The PDK used here is IHP SG13G2 with a modified .lib file: the timing, capacitance and power values were changed, while the .lef, .gds and wire RC files are unchanged. All results below are for the modified .lib, and differ from what the original PDK gives.

==> src/rtl/joypad_port_if.sv <==
// CPU-side bus bundle for the NES controller port responder.
// The CPU/bus decoder is the master; the joypad port is the slave.
interface joypad_port_if;
    logic        cpu_ce;    // one-Clk pulse at the end of each CPU bus cycle
    logic [15:0] cpu_addr;  // CPU address
    logic        cpu_rw_n;  // 1 = read, 0 = write
    logic [7:0]  cpu_din;   // CPU write data
    logic [7:0]  cpu_dout;  // read data returned by the port
    logic        cpu_doe;   // port is driving the read bus

    modport master (
        output cpu_ce, cpu_addr, cpu_rw_n, cpu_din,
        input  cpu_dout, cpu_doe
    );

    modport slave (
        input  cpu_ce, cpu_addr, cpu_rw_n, cpu_din,
        output cpu_dout, cpu_doe
    );
endinterface

==> src/rtl/joypad_port.sv <==
// NES controller port 1 responder at $4016/$4017.
// Maps USB HID keycodes onto the 8-bit NES button vector and implements
// the strobe / latch / serial-shift protocol the 6502 uses to poll the pad.
module joypad_port #(
    parameter logic [7:0] KEY_A      = 8'h1B,
    parameter logic [7:0] KEY_B      = 8'h1D,
    parameter logic [7:0] KEY_SELECT = 8'h2C,
    parameter logic [7:0] KEY_START  = 8'h28,
    parameter logic [7:0] KEY_UP     = 8'h1A,
    parameter logic [7:0] KEY_DOWN   = 8'h16,
    parameter logic [7:0] KEY_LEFT   = 8'h04,
    parameter logic [7:0] KEY_RIGHT  = 8'h07
) (
    input  logic                Clk,
    input  logic                Reset_n,
    input  logic [31:0]         keycodes,
    output logic [7:0]          buttons_dbg,
    joypad_port_if.slave        bus
);

    // Button order bit0..bit7: A, B, Select, Start, Up, Down, Left, Right.
    localparam logic [7:0] KEY_TAB [8] = '{
        KEY_A, KEY_B, KEY_SELECT, KEY_START,
        KEY_UP, KEY_DOWN, KEY_LEFT, KEY_RIGHT
    };

    logic [7:0] btn_q, btn_d;
    logic       strobe_q, strobe_d;
    logic [7:0] shreg_q, shreg_d;

    logic sel_4016, sel_4017;
    logic wr_4016, rd_4016_ce;
    logic serial_bit;

    // A button is pressed when any slot carries its code; an empty slot
    // (8'h00) can never match because the comparison also requires the
    // table entry to be non-zero.
    generate
        for (genvar gi = 0; gi < 8; gi++) begin : g_btn
            assign btn_d[gi] = (KEY_TAB[gi] != 8'h00) &&
                               ((keycodes[7:0]   == KEY_TAB[gi]) ||
                                (keycodes[15:8]  == KEY_TAB[gi]) ||
                                (keycodes[23:16] == KEY_TAB[gi]) ||
                                (keycodes[31:24] == KEY_TAB[gi]));
        end
    endgenerate

    assign buttons_dbg = btn_q;

    assign sel_4016   = (bus.cpu_addr == 16'h4016);
    assign sel_4017   = (bus.cpu_addr == 16'h4017);
    assign wr_4016    = bus.cpu_ce && !bus.cpu_rw_n && sel_4016;
    assign rd_4016_ce = bus.cpu_ce &&  bus.cpu_rw_n && sel_4016;

    // While strobe is high the pad reports the live A button; otherwise
    // the head of the shift register.
    assign serial_bit = strobe_q ? btn_q[0] : shreg_q[0];

    // Read decode: purely combinational so data is valid within the same CPU cycle.
    always_comb begin
        bus.cpu_doe  = 1'b0;
        bus.cpu_dout = 8'h00;
        if (bus.cpu_rw_n && sel_4016) begin
            bus.cpu_doe  = 1'b1;
            bus.cpu_dout = {3'b010, 4'b0000, serial_bit};
        end else if (bus.cpu_rw_n && sel_4017) begin
            bus.cpu_doe  = 1'b1;
            bus.cpu_dout = 8'h40;   // pad 2 absent
        end
    end

    // Next-state for strobe and shift register.
    // Reload happens on every Clk while strobe is high, which also covers the
    // write that clears strobe: that edge latches the pre-edge btn_q. Shifting
    // on a read only happens with strobe low, filling with 1s from the top.
    always_comb begin
        strobe_d = strobe_q;
        shreg_d  = shreg_q;
        if (strobe_q) begin
            shreg_d = btn_q;
        end
        if (wr_4016) begin
            strobe_d = bus.cpu_din[0];
        end else if (rd_4016_ce && !strobe_q) begin
            shreg_d = {1'b1, shreg_q[7:1]};
        end
    end

    // State registers with asynchronous active-low reset.
    always_ff @(posedge Clk or negedge Reset_n) begin
        if (!Reset_n) begin
            btn_q    <= 8'h00;
            strobe_q <= 1'b0;
            shreg_q  <= 8'h00;
        end else begin
            btn_q    <= btn_d;
            strobe_q <= strobe_d;
            shreg_q  <= shreg_d;
        end
    end

endmodule

==> src/flat_wrapper.sv <==
// flat-port wrapper written by rule: the top's interface ports become plain ports
module joypad_port_flat 
#(
    parameter logic [7:0] KEY_A      = 8'h1B,
    parameter logic [7:0] KEY_B      = 8'h1D,
    parameter logic [7:0] KEY_SELECT = 8'h2C,
    parameter logic [7:0] KEY_START  = 8'h28,
    parameter logic [7:0] KEY_UP     = 8'h1A,
    parameter logic [7:0] KEY_DOWN   = 8'h16,
    parameter logic [7:0] KEY_LEFT   = 8'h04,
    parameter logic [7:0] KEY_RIGHT  = 8'h07
)
  (Clk, Reset_n, keycodes, buttons_dbg, bus_cpu_ce, bus_cpu_addr, bus_cpu_rw_n, bus_cpu_din, bus_cpu_dout, bus_cpu_doe);
  joypad_port_if bus_i ();
  input  logic Clk;
  input  logic Reset_n;
  input  logic [31:0] keycodes;
  output logic [7:0] buttons_dbg;
  input wire logic [$bits(bus_i.cpu_ce)-1:0] bus_cpu_ce;
  input wire logic [$bits(bus_i.cpu_addr)-1:0] bus_cpu_addr;
  input wire logic [$bits(bus_i.cpu_rw_n)-1:0] bus_cpu_rw_n;
  input wire logic [$bits(bus_i.cpu_din)-1:0] bus_cpu_din;
  output wire logic [$bits(bus_i.cpu_dout)-1:0] bus_cpu_dout;
  output wire logic [$bits(bus_i.cpu_doe)-1:0] bus_cpu_doe;
  assign bus_i.cpu_ce = bus_cpu_ce;
  assign bus_i.cpu_addr = bus_cpu_addr;
  assign bus_i.cpu_rw_n = bus_cpu_rw_n;
  assign bus_i.cpu_din = bus_cpu_din;
  assign bus_cpu_dout = bus_i.cpu_dout;
  assign bus_cpu_doe = bus_i.cpu_doe;
  joypad_port #(.KEY_A(KEY_A), .KEY_B(KEY_B), .KEY_SELECT(KEY_SELECT), .KEY_START(KEY_START), .KEY_UP(KEY_UP), .KEY_DOWN(KEY_DOWN), .KEY_LEFT(KEY_LEFT), .KEY_RIGHT(KEY_RIGHT)) u_core (.Clk(Clk), .Reset_n(Reset_n), .keycodes(keycodes), .buttons_dbg(buttons_dbg), .bus(bus_i));
endmodule
==> config.mk <==
export PLATFORM = ihp-sg13g2
export DESIGN_NAME = joypad_port_flat
export DESIGN_NICKNAME = d
export VERILOG_FILES = /design/src/rtl/joypad_port_if.sv /design/src/rtl/joypad_port.sv /design/src/flat_wrapper.sv
export SDC_FILE = /design/constraint.sdc
export NUM_CORES = 1
export LEC_CHECK = 0
export ABC_CLOCK_PERIOD_IN_PS = 1300
export BUFFER_PORTS_ARGS = -buffer_cell sg13g2_buf_2
export CAP_MARGIN = 20
export CORE_UTILIZATION = 51
export DETAILED_ROUTE_END_ITERATION = 12
export GPL_TIMING_DRIVEN = 0
export LIB_FILES = /design/modified/sg13g2_stdcell_typ_1p20V_25C.lib
export PLACE_DENSITY = 0.92
export SLEW_MARGIN = 20
export SYNTH_ARGS = -nofsm -noshare
export SYNTH_HDL_FRONTEND = slang
export SYNTH_SLANG_ARGS = --single-unit
==> constraint.sdc <==
create_clock -name Clk -period 1.3 [get_ports Clk]
set_input_delay 0 -clock Clk [delete_from_list [all_inputs] [get_ports Clk]]
set_output_delay 0 -clock Clk [all_outputs]
set_load 0.02 [all_outputs]
==> ihp-sg13g2_excerpts/config.mk <==
# From ihp-sg13g2/config.mk (excerpt)
# The design's config.mk overrides what is set with ?=.
export DONT_USE_CELLS += \
sg13g2_lgcp_1 \
sg13g2_sighold \
sg13g2_slgcp_1 \
sg13g2_dfrbp_2
export MIN_ROUTING_LAYER    ?= Metal2
export MAX_ROUTING_LAYER    ?= Metal5
==> ihp-sg13g2_excerpts/tech.lef <==
# From ihp-sg13g2/lef/sg13g2_tech.lef (excerpt)
LAYER Metal1
  TYPE ROUTING ;
  DIRECTION HORIZONTAL ;
  PITCH 0.42 ;
  WIDTH 0.16 ;
END Metal1
LAYER Metal2
  TYPE ROUTING ;
  DIRECTION VERTICAL ;
  PITCH 0.48 ;
  WIDTH 0.20 ;
END Metal2
LAYER Metal3
  TYPE ROUTING ;
  DIRECTION HORIZONTAL ;
  PITCH 0.42 ;
  WIDTH 0.20 ;
END Metal3
LAYER Metal4
  TYPE ROUTING ;
  DIRECTION VERTICAL ;
  PITCH 0.48 ;
  WIDTH 0.20 ;
END Metal4
LAYER Metal5
  TYPE ROUTING ;
  DIRECTION HORIZONTAL ;
  PITCH 0.42 ;
  WIDTH 0.20 ;
END Metal5
# From ihp-sg13g2/lef/sg13g2_stdcell.lef (excerpt)
SITE CoreSite
  CLASS CORE ;
  SIZE 0.48 BY 3.78 ;
END CoreSite
==> ihp-sg13g2_excerpts/setRC.tcl <==
# From ihp-sg13g2/setRC.tcl (excerpt)
# Resistance in kohm and capacitance in pF, per um of wire. Final timing uses extracted values instead.
set_layer_rc -layer Metal2 -resistance 2.53519E-03 -capacitance 1.69121E-04
set_layer_rc -layer Metal3 -resistance 1.54329E-03 -capacitance 1.82832E-04
set_layer_rc -layer Metal4 -resistance 6.31424E-04 -capacitance 1.66454E-04
set_layer_rc -layer Metal5 -resistance 6.84051E-04 -capacitance 8.57431E-05
set_wire_rc -signal -resistance 2.07259E-03 -capacitance 1.73072E-04
set_wire_rc -clock -resistance 2.48603E-03 -capacitance 1.44812E-04
==> ihp-sg13g2_excerpts/modified/cells.lib <==
/* Modified .lib (not the original IHP SG13G2 values) */
/* An excerpt, not the whole library; the values are the modified ones that the flow read. It holds,
   for a selection of cell families, the type with the most total area after synthesis of run 1. It
   also covers part of the worst setup path after synthesis of run 1. Delay tables are given for
   some arcs of that path, cut to the rows and columns near its slews and loads. Of an arc's
   conditions, only those that set its delay on the path are kept. The other tables are samples, cut
   to their first index points. Everything else is left out. */
/* /design/modified/sg13g2_stdcell_typ_1p20V_25C.lib (modified) */
library (sg13g2_stdcell_typ_1p20V_25C) {
  delay_model : table_lookup;
  capacitive_load_unit (1,pf);
  leakage_power_unit : "1pW";
  time_unit : "1ns";
  voltage_unit : "1V";
  nom_voltage : 1.2;
  power_lut_template (POWER_7x7ds1) {
    variable_1 : input_transition_time;
    variable_2 : total_output_net_capacitance;
  }
  lu_table_template (TIMING_DELAY_7x7ds1) {
    variable_1 : input_net_transition;
    variable_2 : total_output_net_capacitance;
  }
  power_lut_template (passive_POWER_7x1ds1) {
    variable_1 : input_transition_time;
  }
  cell (sg13g2_a22oi_1) {
    area : 10.8486;
    cell_leakage_power : 140.254;
    pin (Y) {
      direction : "output";
      function : "!((A1*A2)+(B1*B2))";
      timing () {
        related_pin : "A1";
        timing_sense : negative_unate;
        timing_type : combinational;
        cell_rise (TIMING_DELAY_7x7ds1) {
          index_1 ("0.0186, 0.0966");
          index_2 ("0.001, 0.0234");
          values ( \
            "0.0654311, 0.224515", \
            "0.0992539, 0.264816" \
          );
        }
      }
    }
    pin (A1) {
      direction : "input";
      capacitance : 0.0036933;
    }
    pin (A2) {
      direction : "input";
      capacitance : 0.00368387;
    }
    pin (B1) {
      direction : "input";
      capacitance : 0.00361507;
    }
    pin (B2) {
      direction : "input";
      capacitance : 0.00358831;
    }
  }
  cell (sg13g2_and2_1) {
    area : 9.072;
    cell_leakage_power : 138.986;
    pin (X) {
      direction : "output";
      function : "(A*B)";
      timing () {
        related_pin : "A";
        timing_sense : positive_unate;
        timing_type : combinational;
        cell_rise (TIMING_DELAY_7x7ds1) {
          index_1 ("0.0186, 0.0966, 0.174");
          index_2 ("0.001, 0.0234, 0.039");
          values ( \
            "0.0543639, 0.110767, 0.146604", \
            "0.0807595, 0.137961, 0.173735", \
            "0.098081, 0.15596, 0.191919" \
          );
        }
      }
    }
    pin (A) {
      direction : "input";
      capacitance : 0.00315277;
    }
    pin (B) {
      direction : "input";
      capacitance : 0.00314479;
    }
  }
  cell (sg13g2_buf_1) {
    area : 7.2576;
    cell_leakage_power : 197.467;
    pin (X) {
      direction : "output";
      function : "A";
      timing () {
        related_pin : "A";
        timing_sense : positive_unate;
        timing_type : combinational;
        cell_rise (TIMING_DELAY_7x7ds1) {
          index_1 ("0.0186, 0.0966, 0.174");
          index_2 ("0.001, 0.0234");
          values ( \
            "0.0387667, 0.0899457", \
            "0.06472, 0.116398", \
            "0.0809546, 0.133208" \
          );
        }
      }
    }
    pin (A) {
      direction : "input";
      capacitance : 0.00287451;
    }
  }
  cell (sg13g2_dfrbpq_1) {
    area : 48.9888;
    cell_leakage_power : 775.984;
    pin (Q) {
      direction : "output";
      function : "IQ";
      timing () {
        related_pin : "CLK";
        timing_sense : non_unate;
        timing_type : rising_edge;
        cell_rise (TIMING_DELAY_7x7ds1) {
          index_1 ("0.0186, 0.0966, 0.174");
          index_2 ("0.001, 0.0234");
          values ( \
            "0.159438, 0.225987", \
            "0.197761, 0.264896", \
            "0.223943, 0.290955" \
          );
        }
      }
    }
    pin (CLK) {
      direction : "input";
      capacitance : 0.00354519;
      internal_power () {
        rise_power (passive_POWER_7x1ds1) {
          index_1 ("0.0186, 0.0966");
          values ( \
            "0.00961072, 0.00927463" \
          );
        }
      }
    }
    pin (D) {
      direction : "input";
      capacitance : 0.00181711;
    }
    pin (RESET_B) {
      direction : "input";
      capacitance : 0.00651092;
    }
    ff (IQ,IQN) {
      clear : "RESET_B'";
      clocked_on : "CLK";
      next_state : "D";
    }
  }
  cell (sg13g2_inv_1) {
    area : 5.4432;
    cell_leakage_power : 103.325;
    pin (Y) {
      direction : "output";
      function : "!(A)";
      timing () {
        related_pin : "A";
        timing_sense : negative_unate;
        timing_type : combinational;
        cell_rise (TIMING_DELAY_7x7ds1) {
          index_1 ("0.0186, 0.0966");
          index_2 ("0.001, 0.0234");
          values ( \
            "0.0187139, 0.0772562", \
            "0.0362484, 0.115915" \
          );
        }
      }
    }
    pin (A) {
      direction : "input";
      capacitance : 0.00338359;
    }
  }
  cell (sg13g2_mux2_1) {
    area : 18.144;
    cell_leakage_power : 416.313;
    pin (X) {
      direction : "output";
      function : "(!S*A0)+(S*A1)";
      timing () {
        related_pin : "S";
        timing_sense : negative_unate;
        timing_type : combinational;
        when : "(A0 * !A1)";
        cell_fall (TIMING_DELAY_7x7ds1) {
          index_1 ("0.0966, 0.174, 0.3294");
          index_2 ("0.001, 0.0234, 0.039");
          values ( \
            "0.132434, 0.183258, 0.211169", \
            "0.148815, 0.199548, 0.227574", \
            "0.172312, 0.223118, 0.251067" \
          );
        }
      }
    }
    pin (A0) {
      direction : "input";
      capacitance : 0.00308641;
    }
    pin (A1) {
      direction : "input";
      capacitance : 0.00320192;
    }
    pin (S) {
      direction : "input";
      capacitance : 0.00560584;
    }
  }
  cell (sg13g2_nand2_2) {
    area : 10.8864;
    pin (Y) {
      direction : "output";
      function : "!(A*B)";
      timing () {
        related_pin : "A";
        timing_sense : negative_unate;
        timing_type : combinational;
        cell_fall (TIMING_DELAY_7x7ds1) {
          index_1 ("0.0966, 0.174, 0.3294");
          index_2 ("0.001, 0.0468");
          values ( \
            "0.0418512, 0.146101", \
            "0.0519951, 0.177025", \
            "0.0656485, 0.225679" \
          );
        }
      }
    }
    pin (A) {
      direction : "input";
      capacitance : 0.00603895;
    }
    pin (B) {
      direction : "input";
      capacitance : 0.00617018;
    }
  }
  cell (sg13g2_nand4_1) {
    area : 10.8864;
    cell_leakage_power : 124.538;
    pin (Y) {
      direction : "output";
      function : "!(A*B*C*D)";
      internal_power () {
        related_pin : "D";
        rise_power (POWER_7x7ds1) {
          index_1 ("0.0186, 0.0966, 0.174");
          index_2 ("0.001, 0.0234, 0.039");
          values ( \
            "0.00253164, 0.00249098, 0.00248808", \
            "0.00231232, 0.00240074, 0.00234542", \
            "0.00233687, 0.00234036, 0.00236782" \
          );
        }
      }
    }
    pin (A) {
      direction : "input";
      capacitance : 0.00310071;
    }
    pin (B) {
      direction : "input";
      capacitance : 0.00325117;
    }
    pin (C) {
      direction : "input";
      capacitance : 0.0032714;
    }
    pin (D) {
      direction : "input";
      capacitance : 0.00323929;
    }
  }
  cell (sg13g2_nor2_1) {
    area : 7.2576;
    cell_leakage_power : 84.582;
    pin (Y) {
      direction : "output";
      function : "!(A+B)";
      internal_power () {
        related_pin : "B";
        rise_power (POWER_7x7ds1) {
          index_1 ("0.0186, 0.0966");
          index_2 ("0.001, 0.0234");
          values ( \
            "0.00206115, 0.00244667", \
            "0.00198418, 0.00221294" \
          );
        }
      }
    }
    pin (A) {
      direction : "input";
      capacitance : 0.00331434;
    }
    pin (B) {
      direction : "input";
      capacitance : 0.00318178;
    }
  }
  cell (sg13g2_nor4_2) {
    area : 21.7728;
    pin (Y) {
      direction : "output";
      function : "!(A+B+C+D)";
      timing () {
        related_pin : "A";
        timing_sense : negative_unate;
        timing_type : combinational;
        cell_rise (TIMING_DELAY_7x7ds1) {
          index_1 ("0.0186, 0.0966");
          index_2 ("0.001, 0.0468");
          values ( \
            "0.144565, 0.501948", \
            "0.177658, 0.535756" \
          );
        }
      }
      timing () {
        related_pin : "D";
        timing_sense : negative_unate;
        timing_type : combinational;
        cell_rise (TIMING_DELAY_7x7ds1) {
          index_1 ("0.0966, 0.174");
          index_2 ("0.001, 0.0468, 0.078");
          values ( \
            "0.112498, 0.47519, 0.716243", \
            "0.135733, 0.510687, 0.751505" \
          );
        }
      }
    }
    pin (A) {
      direction : "input";
      capacitance : 0.00627718;
    }
    pin (B) {
      direction : "input";
      capacitance : 0.0062317;
    }
    pin (C) {
      direction : "input";
      capacitance : 0.00618255;
    }
    pin (D) {
      direction : "input";
      capacitance : 0.00603203;
    }
  }
  cell (sg13g2_o21ai_1) {
    area : 9.072;
    cell_leakage_power : 200.091;
    pin (Y) {
      direction : "output";
      function : "!((A1+A2)*B1)";
      timing () {
        related_pin : "A1";
        timing_sense : negative_unate;
        timing_type : combinational;
        cell_rise (TIMING_DELAY_7x7ds1) {
          index_1 ("0.0186, 0.0966");
          index_2 ("0.001, 0.0234");
          values ( \
            "0.0795414, 0.266116", \
            "0.113464, 0.304678" \
          );
        }
      }
    }
    pin (A1) {
      direction : "input";
      capacitance : 0.00455159;
    }
    pin (A2) {
      direction : "input";
      capacitance : 0.00450981;
    }
    pin (B1) {
      direction : "input";
      capacitance : 0.004333;
    }
  }
  cell (sg13g2_or4_1) {
    area : 14.5152;
    cell_leakage_power : 160.101;
    pin (X) {
      direction : "output";
      function : "(A+B+C+D)";
      timing () {
        related_pin : "A";
        timing_sense : positive_unate;
        timing_type : combinational;
        cell_rise (TIMING_DELAY_7x7ds1) {
          index_1 ("0.0186, 0.0966, 0.174");
          index_2 ("0.001, 0.0234");
          values ( \
            "0.082411, 0.167373", \
            "0.134969, 0.219744", \
            "0.171287, 0.257569" \
          );
        }
      }
    }
    pin (A) {
      direction : "input";
      capacitance : 0.00253609;
    }
    pin (B) {
      direction : "input";
      capacitance : 0.00244721;
    }
    pin (C) {
      direction : "input";
      capacitance : 0.0024151;
    }
    pin (D) {
      direction : "input";
      capacitance : 0.00233464;
    }
  }
  cell (sg13g2_tielo) {
    area : 7.2576;
    cell_leakage_power : 93.1353;
    pin (L_LO) {
      direction : "output";
      function : "0";
    }
  }
}
The following results are with the modified .lib, not the original.
Use of the excerpt's cells after synthesis of run 1
{ "synth_cell_usage": {"columns": ["cell_type", "n", "total_area_um2"], "rows": [
  ["dfrbpq_1", 17, 832.8],
  ["nand4_1", 30, 326.6],
  ["nor2_1", 15, 108.9],
  ["buf_1", 13, 94.3],
  ["inv_1", 16, 87.1],
  ["a22oi_1", 8, 86.8],
  ["nor4_2", 3, 65.3],
  ["and2_1", 7, 63.5],
  ["o21ai_1", 7, 63.5],
  ["or4_1", 3, 43.5],
  ["mux2_1", 1, 18.1],
  ["nand2_2", 1, 10.9],
  ["tielo", 1, 7.3],
  ["types not in the excerpt (12)", 59, 571.5],
  ["all cells", 181, 2380.2]
]} }

Cell delays on the worst setup path before layout of run 1
OpenSTA, ideal clock, no wires.
{ "synth_launch": {"path_kind": "in2reg", "port_arrival_ns": 0.0000} }
{ "synth_arcs": {"columns": ["cell_type", "arc", "edges", "input_transition_ns", "fanout", "output_load_pF", "arc_delay_ns"], "rows": [
  ["nor4_2", "A->Y", "fall->rise", 0.0000, 3, 0.0124, 0.2258],
  ["nand2_2", "A->Y", "rise->fall", 0.2134, 8, 0.0356, 0.1567],
  ["nor4_2", "D->Y", "fall->rise", 0.1251, 1, 0.0057, 0.1584],
  ["mux2_1", "S->X", "rise->fall", 0.1571, 1, 0.0018, 0.1471]
]} }
{ "synth_capture": {"arrival_ns": 0.6880, "t_required_ns": 1.1778, "setup_slack_ns": 0.4898} }

The following results are with the modified .lib, not the original.
==> results.cfg, run 1 <==
[outcome]
status = completed

[die]
start_util_pct = 54.7
num_tap_cells = 0
pin_count = 77
coreArea_um2 = 4350
num_rows = 17
die_w_um = 103
die_height_um = 103
die-area_um2 = 10700

[placed_design]
dpl.hpwl_um = 5130
portBuffers = 63
routabilityCongestion = 0.558
post_dp_cell_area_um2 = 3030

[layout]
final_common_cell = buf_2
final_util_pct = 71.1
area_delta_synth_final_pct = 30.0
n_antenna_cell = 0
stdcell_area_um2 = 3090
layout_common_cells = 68 x buf_2, 30 x nand4_1, 19 x buf_1, 19 x inv_1, 17 x dfrbpq_1
nets = 322
drive_gt1_share_pct = 28.1

[pwr]
fin_total_pwr_mw = 1.00
p_switching_mw = 0.213
seq_power_share_pct = 58.6
power_density_nw_per_um2 = 324
p_int_mw = 0.789
peakVddDrop_mv = 5.36
leakage_nw = 142
swShare_pct = 21.3
combPwrFrac_pct = 16.4
clockPowerShare_pct = 25.0

[clocking]
clk_latency_ns = 0.14
cts-root-buf = buf_2
hold_buffers = 0
path_clk_slew_ns = 0.05
cts-buffers-inserted = 5
cts_max_level = 2
clkSinkCount = 17
clockBufferDepth = 2
cts-resized-gates = 0
post_cts.repair.setup_buffers = 0
cts_tree = done

[global_route]
grt_pass1_wl_um = 9250
grt_max_degree = 9
antenna_found_initial = 0
grt_pass1_vias = 1580
track_usage_pct = 7.58
grt_overflow_total = 0

[sta]
fin_tns_setup_ns = 0
setup_violations = 0
drv_fanout = 0
finClkSkew_ns = 0.00513
hold_viol = 0
final_max_slew_viol_count = 0
fmax_ghz = 0.924
fin_crit_sh_pct = 83.3
worstMarginPinSlew_ns = 0.324
slew_headroom_pct = 87.1
rsz0062_at_grt = no
fin_crit_ns = 1.08

[worst_setup_path]
cp_num_buf_inv = 3
critPathSlowestCell = nor2b_1
critPathMaxFanout = 8
crit_type = flop to primary output
crit_family = simple AND/OR/NAND/NOR gates
required_ns = 1.30
crit_path_end_kind = primary output
slowest_delay_ns = 0.23
cp_cell_sequence = buf_1 -> buf_1 -> nor2b_1 -> a21oi_1 -> nor2_1 -> and2_1 -> buf_2
cp_common_cell = buf_1
start_kind = flop
cp.arrival_ns = 1.08

[detailed_routing]
route.metal4.wl_um = 485
via_per_inst = 5.94
wl_metal3_um = 2440
wl_metal2_um = 2930
drt-total-wl_um = 5850
ant_nets = 0
via_count = 1561
firstDrtPassIters = 4
drtIter0Drc = 103
top_layer = Metal4
wire_per_inst_um = 22.3
drc_errors = 0

[yosys]
yosysSeqAreaShare_pct = 35.0
synthCells = 181
yosysUniqueCellTypes = 25
syn_area_um2 = 2380
synth-seq-cells = 17
ys_warn_count = 1
syn_avg_cell_area_um2 = 13.2

[job]
drv_cap = 0

[min_path]
hold_class = input port to flop
==> Yosys cell counts, drive strengths merged <==
cell | number | area share [%]
a21oi | 1 | 0.38
a22oi | 8 | 3.6
and2 | 7 | 2.7
and3 | 1 | 0.53
and4 | 3 | 1.8
buf | 13 | 4.0
dfrbpq | 17 | 35
inv | 16 | 3.7
mux2 | 1 | 0.76
nand2 | 3 | 1.1
nand2b | 6 | 2.5
nand3 | 16 | 6.1
nand4 | 30 | 14
nor2 | 15 | 4.6
nor2b | 12 | 4.6
nor3 | 11 | 4.2
nor4 | 7 | 4.6
o21ai | 7 | 2.7
or2 | 2 | 0.76
or4 | 4 | 2.5
tielo | 1 | 0.30
==> kinds of logic (layout without fill, tap and decap cells) <==
family | after synthesis | after routing | synth area share, %
and+or+nand+nor | 117 | 117 | 49.6
AOI/OAI and AO/OA | 16 | 16 | 6.70
buffers and inverters | 29 | 106 | 7.62
other | 1 | 6 | 0.305
DFF | 17 | 17 | 35.0
muxes | 1 | 1 | 0.762
==> power groups by stage <==
stage / combinational, mW / clock (mW) / sequential (mW)
after floorplan: 0.0521 / 0 / 0.596
after global placement: 0.156 / 0 / 0.594
after detailed placement: 0.162 / 0 / 0.594
after CTS: 0.162 / 0.256 / 0.587
after global routing: 0.178 / 0.281 / 0.586
final: 0.165 / 0.251 / 0.587
==> final timing paths <==
kind	start	end	slack, ns	cells after the start
max in group asynchronous	Reset_n	u_core.shreg_q[3]	1.03	2
max reg2reg	u_core.strobe_q	u_core.shreg_q[7]	0.31	6
min reg2reg	u_core.buttons_dbg[7]	u_core.shreg_q[7]	0.34	2
min	bus_cpu_din[0]	u_core.strobe_q	0.01	2
max	u_core.strobe_q	bus_cpu_dout[0]	0.22	7
min in group asynchronous	Reset_n	u_core.strobe_q	0.02	1
==> area by class of cell <==
type,instances,area (µm²)
Buffer,13,94.3
Clock buffer,5,45.4
Clock inverter,3,16.3
Fill cell,240,1260
Inverter,16,87.1
Multi-Input combinational cell,134,1360
Sequential cell,17,833
Tie cell,6,43.5
Timing Repair Buffer,69,615
==> flip-flops by register name, summed over array words and instances, names as in the netlist <==
name                cells
u_core.strobe_q         1
u_core.shreg_q          8
u_core.buttons_dbg      8
==> per-stage QoR <==
| stage | worst slack [ns] | instances | hold slack, ns |
|---|---|---|---|
| global route | 0.0834 | 263 | 0.00524 |
| CTS | 0.215 | 263 | 0.0109 |
| floorplan | 0.490 | 186 | 0.0989 |
| finish | 0.217 | 263 | 0.0125 |
| detailed placement | 0.259 | 255 | 0.168 |
| global placement | 0.264 | 249 | 0.161 |
==> routing by layer <==
layer / vias up / GRT usage [%]
Metal5: - / 0
Metal4: 0 / 1.14
Metal3: 76 / 11.3
Metal2: 654 / 19.0
Metal1: 831 / -
(Power assumes the default switching activity.)
==> run 2, diff against run 1 <==
--- a/config.mk
+++ b/config.mk
@@ -5,14 +5,14 @@
 export SDC_FILE = /design/constraint.sdc
 export NUM_CORES = 1
 export LEC_CHECK = 0
-export ABC_CLOCK_PERIOD_IN_PS = 1300
+export ABC_CLOCK_PERIOD_IN_PS = 950
 export BUFFER_PORTS_ARGS = -buffer_cell sg13g2_buf_2
 export CAP_MARGIN = 20
-export CORE_UTILIZATION = 51
+export CORE_UTILIZATION = 43
 export DETAILED_ROUTE_END_ITERATION = 12
 export GPL_TIMING_DRIVEN = 0
 export LIB_FILES = /design/modified/sg13g2_stdcell_typ_1p20V_25C.lib
-export PLACE_DENSITY = 0.92
+export PLACE_DENSITY = 0.83
 export SLEW_MARGIN = 20
 export SYNTH_ARGS = -nofsm -noshare
 export SYNTH_HDL_FRONTEND = slang
==> constraint.sdc (replaced) <==
create_clock -name Clk -period 0.95 [get_ports Clk]
set_input_delay 0 -clock Clk [delete_from_list [all_inputs] [get_ports Clk]]
set_output_delay 0 -clock Clk [all_outputs]
set_load 0.02 [all_outputs]
The following results are with the modified .lib, not the original.
==> run 2 against run 1 <==
Final area grew 1.8%. Sequential power is 37% higher. First-iteration DRC count is 31% higher. Clock power is 92% higher. Routed wire length grew 4.6%. Critical path depth up 1. Register-to-register slack worse by 0.19 ns. Highest routed layer unchanged. Largest power group unchanged. Combinational power is 38% higher.
==> results.cfg, run 2 (same netlist as run 1, synthesis figures left out) <==
[worst_setup_path]
cp.arrival_ns = 0.86
r2r-start = u_core.strobe_q
slowest_delay_ns = 0.16
start_kind = input port
worstSetupStartpoint = bus_cpu_addr[1]
crit_family = simple AND/OR/NAND/NOR gates
crit_type = input port to primary output
cp_cell_sequence = buf_2 -> nor2b_1 -> and4_1 -> buf_1 -> buf_1 -> and3_1 -> and2_1 -> buf_2
required_ns = 0.95
critPathMaxFanout = 8
critPathSlowestCell = nor2b_1
cp_num_buf_inv = 4
crit_path_end_kind = primary output

[die]
pin_count = 77
die-area_um2 = 12000
coreArea_um2 = 5310
die_height_um = 109
num_rows = 19
num_tap_cells = 0
start_util_pct = 44.8
die_w_um = 109

[sta]
setup_ws_ns = 0.0930
hold_viol = 0
slew_headroom_pct = 86.6
fmax_ghz = 1.17
drv_fanout = 0
worstMarginPinSlew_ns = 0.335
fin_crit_ns = 0.857
fin_crit_sh_pct = 90.2
worst_hold_slack_ns = 0.0117
finClkSkew_ns = 0.00307
setup_violations = 0
final_max_slew_viol_count = 0
fin_tns_setup_ns = 0
rsz0062_at_grt = no

[clocking]
clk_latency_ns = 0.15
cts-buffers-inserted = 5
cts_max_level = 2
clkSinkCount = 17
cts_tree = done
cts-root-buf = buf_4
clockBufferDepth = 2
path_clk_slew_ns = 0.03

[detailed_routing]
wire_per_inst_um = 23.2
wl_metal2_um = 3400
drt-total-wl_um = 6120
firstDrtPassIters = 4
via_count = 1596
wl_metal3_um = 2450
route.metal4.wl_um = 271
drtIter0Drc = 135
via_per_inst = 6.05
ant_nets = 0
drc_errors = 0

[pwr]
p_switching_mw = 0.308
leakage_nw = 234
clockPowerShare_pct = 31.8
power_density_nw_per_um2 = 482
seq_power_share_pct = 53.2
p_int_mw = 1.21
combPwrFrac_pct = 15.0
peakVddDrop_mv = 3.06
swShare_pct = 20.3

[layout]
n_antenna_cell = 0
multiInputGateArea_um2 = 1370
fillerInstances = 307
regArea_um2 = 833
final_common_cell = buf_2
final_util_pct = 59.3
nets = 323
area_delta_synth_final_pct = 32.2
layout_common_cells = 64 x buf_2, 30 x nand4_1, 19 x inv_1
stdcell_area_um2 = 3150
drive_gt1_share_pct = 29.5

[job]
drv_cap = 0

[placed_design]
dp_slack_ns = -0.102
dpl.hpwl_um = 5160
portBuffers = 63
routabilityCongestion = 0.563
post_dp_cell_area_um2 = 3030

[global_route]
grt_pass1_vias = 1586
grt_overflow_total = 0
antenna_found_initial = 0
grt_max_degree = 9
track_usage_pct = 7.16
grt_pass1_wl_um = 9670

[min_path]
hp-start = bus_cpu_din[0]
hold_class = input port to flop

[outcome]
status = completed
run 2: power groups by stage:
| stage | logic [mW] | clock network, mW | registers, mW |
|---|---|---|---|
| global placement | 0.215 | 0 | 0.813 |
| finish | 0.228 | 0.483 | 0.806 |
| global route | 0.248 | 0.524 | 0.806 |
| floorplan | 0.0713 | 0 | 0.816 |
| CTS | 0.224 | 0.494 | 0.806 |
| detailed placement | 0.223 | 0 | 0.813 |
run 2: final timing paths:
path / end / slack (ns) / depth (start not counted)
setup / recovery: bus_cpu_dout[0] / 0.09 / 8
hold / removal: u_core.strobe_q / 0.01 / 2
setup reg to reg: u_core.shreg_q[5] / 0.12 / 5
hold reg to reg: u_core.shreg_q[7] / 0.33 / 2
max in group asynchronous: u_core.buttons_dbg[1] / 0.42 / 3
min in group asynchronous: u_core.shreg_q[4] / 0.04 / 1
run 2: metal layers:
metal | share of wire [%] | global-route usage, % | vias to the layer above
Metal5 | 0 | 0 | -
Metal4 | 4.4 | 0.404 | 0
Metal3 | 40 | 9.92 | 54
Metal2 | 56 | 19.7 | 708
Metal1 | - | - | 834
run 2: layout make-up:
cell class	instances	area share, %
clock inverter	3	0.519
inverter	16	2.77
buffer	12	2.77
sequential	17	26.5
tie	6	1.38
clock buffer	5	2.31
timing repair buffer	71	20.3
multi-input combinational	134	43.5
run 2: stage by stage:
stage	total power, mW	instances
after floorplan	0.887	186
after CTS	1.52	264
after detailed placement	1.04	255
final	1.52	264
after global placement	1.03	249
after global routing	1.58	264
run 2: timing repair:
item,4_1_cts,5_1_grt
setup buffers,1,1
gates resized for setup,2,3
gates cloned,0,0
endpoints found under the setup margin,7,8
pin swaps,0,2
hold buffers,0,0
==> run 3, diff against run 2 <==
--- a/config.mk
+++ b/config.mk
@@ -8,7 +8,9 @@
 export ABC_CLOCK_PERIOD_IN_PS = 950
 export BUFFER_PORTS_ARGS = -buffer_cell sg13g2_buf_2
 export CAP_MARGIN = 20
-export CORE_UTILIZATION = 43
+export CELL_PAD_IN_SITES_DETAIL_PLACEMENT = 1
+export CELL_PAD_IN_SITES_GLOBAL_PLACEMENT = 1
+export CORE_UTILIZATION = 31
 export DETAILED_ROUTE_END_ITERATION = 12
 export GPL_TIMING_DRIVEN = 0
 export LIB_FILES = /design/modified/sg13g2_stdcell_typ_1p20V_25C.lib
The following results are with the modified .lib, not the original.
==> run 3 against run 2 <==
Global-route usage decreased by 0.92 points. Critical path depth did not move. Hold slack got worse by 0.0038 ns. Die area rose by 26%. Utilization fell by 16 points. Worst setup slack got worse by 0.023 ns. Sequential power about the same. Critical path type unchanged. Largest cell class unchanged.
==> results.cfg, run 3 (same netlist as run 1, synthesis figures left out) <==
[clocking]
cts_tree = done
clk_latency_ns = 0.15
clkSinkCount = 17
cts_max_level = 2
cts-root-buf = buf_4
cts-buffers-inserted = 5
clockBufferDepth = 2
path_clk_slew_ns = 0.03

[die]
die_height_um = 123
num_rows = 22
die-area_um2 = 15000
num_tap_cells = 0
coreArea_um2 = 7260
die_w_um = 123
pin_count = 77
start_util_pct = 32.8

[sta]
slew_headroom_pct = 86.6
fmax_ghz = 1.14
fin_tns_setup_ns = 0
final_max_slew_viol_count = 0
worstMarginPinSlew_ns = 0.336
drv_fanout = 0
fin_crit_ns = 0.880
setup_violations = 0
finClkSkew_ns = 0.00402
hold_viol = 0
fin_crit_sh_pct = 92.7
rsz0062_at_grt = no
worst_hold_slack_ns = 0.00790

[layout]
stdcell_area_um2 = 3150
regArea_um2 = 833
area_delta_synth_final_pct = 32.2
drive_gt1_share_pct = 29.5
stdcell_count = 264
n_antenna_cell = 0
nets = 323
layout_common_cells = 64 x buf_2, 30 x nand4_1, 19 x inv_1
fillerInstances = 567
final_common_cell = buf_2
multiInputGateArea_um2 = 1370

[global_route]
grt_max_degree = 9
grt_overflow_total = 0
grt_pass1_vias = 1595
antenna_found_initial = 0
track_usage_pct = 6.24
grt_pass1_wl_um = 10800

[pwr]
power_density_nw_per_um2 = 486
leakage_nw = 389
peakVddDrop_mv = 3.56

[detailed_routing]
via_per_inst = 5.88
drtIter0Drc = 138
drt-total-wl_um = 6880
firstDrtPassIters = 4
drc_errors = 0
wire_per_inst_um = 26.1
ant_nets = 0
via_count = 1551

[worst_setup_path]
r2r-start = u_core.strobe_q
required_ns = 0.95
start_kind = input port
crit_family = simple AND/OR/NAND/NOR gates
cp_num_cells = 8
cp.arrival_ns = 0.88
endpoint = bus_cpu_dout[0]
worstSetupStartpoint = bus_cpu_addr[1]
reg2reg_depth = 6
rrSetupSlack_ns = 0.09
crit_type = input port to primary output
slowest_delay_ns = 0.16
worst_r2r_endpoint = u_core.shreg_q[0]
critPathMaxFanout = 8
critPathSlowestCell = nor2b_1
cp_cell_sequence = buf_2 -> nor2b_1 -> and4_1 -> buf_1 -> buf_1 -> and3_1 -> and2_1 -> buf_2
cp_num_buf_inv = 4
crit_path_end_kind = primary output

[job]
drv_cap = 0

[placed_design]
routabilityCongestion = 0.551
post_dp_cell_area_um2 = 3030
dpl.hpwl_um = 5960
portBuffers = 63
dp_cells = 255

[outcome]
status = completed

[min_path]
hold_class = input port to flop
run 3: cell counts in the layout (fill, tap and decap cells not counted):
No cell type changed its count.
run 3: worst min path at each step:
stage                              start                    end  slack (ns)  cells past startpoint
after floorplan                  Reset_n  u_core.buttons_dbg[0]         0.1                      0
after global placement    bus_cpu_din[0]        u_core.strobe_q        0.16                      2
after detailed placement         Reset_n        u_core.strobe_q        0.17                      1
after CTS                 bus_cpu_din[0]        u_core.strobe_q       0.006                      2
after global routing      bus_cpu_din[0]        u_core.strobe_q       0.002                      2
final                     bus_cpu_din[0]        u_core.strobe_q       0.008                      2
run 3: power by group:
part	internal [mW]	switching, mW
combinational	0.115	0.115
sequential	0.804	0.00202
clock	0.291	0.203
total	1.21	0.320
run 3: worst reg2reg max path, delay by kind of cell, from the launching register on:
family | cells | stage delay, ns
compound gates | 1 | 0.13
buf+inv | 4 | 0.33
flops | 1 | 0.17
simple gates | 1 | 0.10
run 3: through the flow:
step,utilization (%),worst slack (ns),power [mW]
after global routing,43.3,0.00909,1.60
final,43.3,0.0697,1.53
after detailed placement,41.7,-0.116,1.04
after floorplan,-,0.140,0.887
after CTS,43.1,0.00790,1.54
after global placement,41.1,-0.0813,1.03
run 3: timing repair:
action,CTS,global route
setup endpoints to repair,7,4
setup buffers,0,1
hold buffers,0,0
pin swaps,0,0
endpoints found under the hold margin,0,0
resized for setup,3,2
run 3: area by class of cell:
cell class / count / area share [%]
plain buffers: 13 / 3.00
inverters: 16 / 2.77
clock inverters: 3 / 0.519
clock buffers: 5 / 2.31
flip-flops and latches: 17 / 26.5
repair buffers: 70 / 20.1
multi-input cells: 134 / 43.5
tie cells: 6 / 1.38
run 3: routing by layer:
metal,wire (µm),share of wire [%],GRT usage (%)
Metal5,28,0.41,0
Metal2,3800,55,16.3
Metal3,2900,42,9.50
Metal4,158,2.3,0
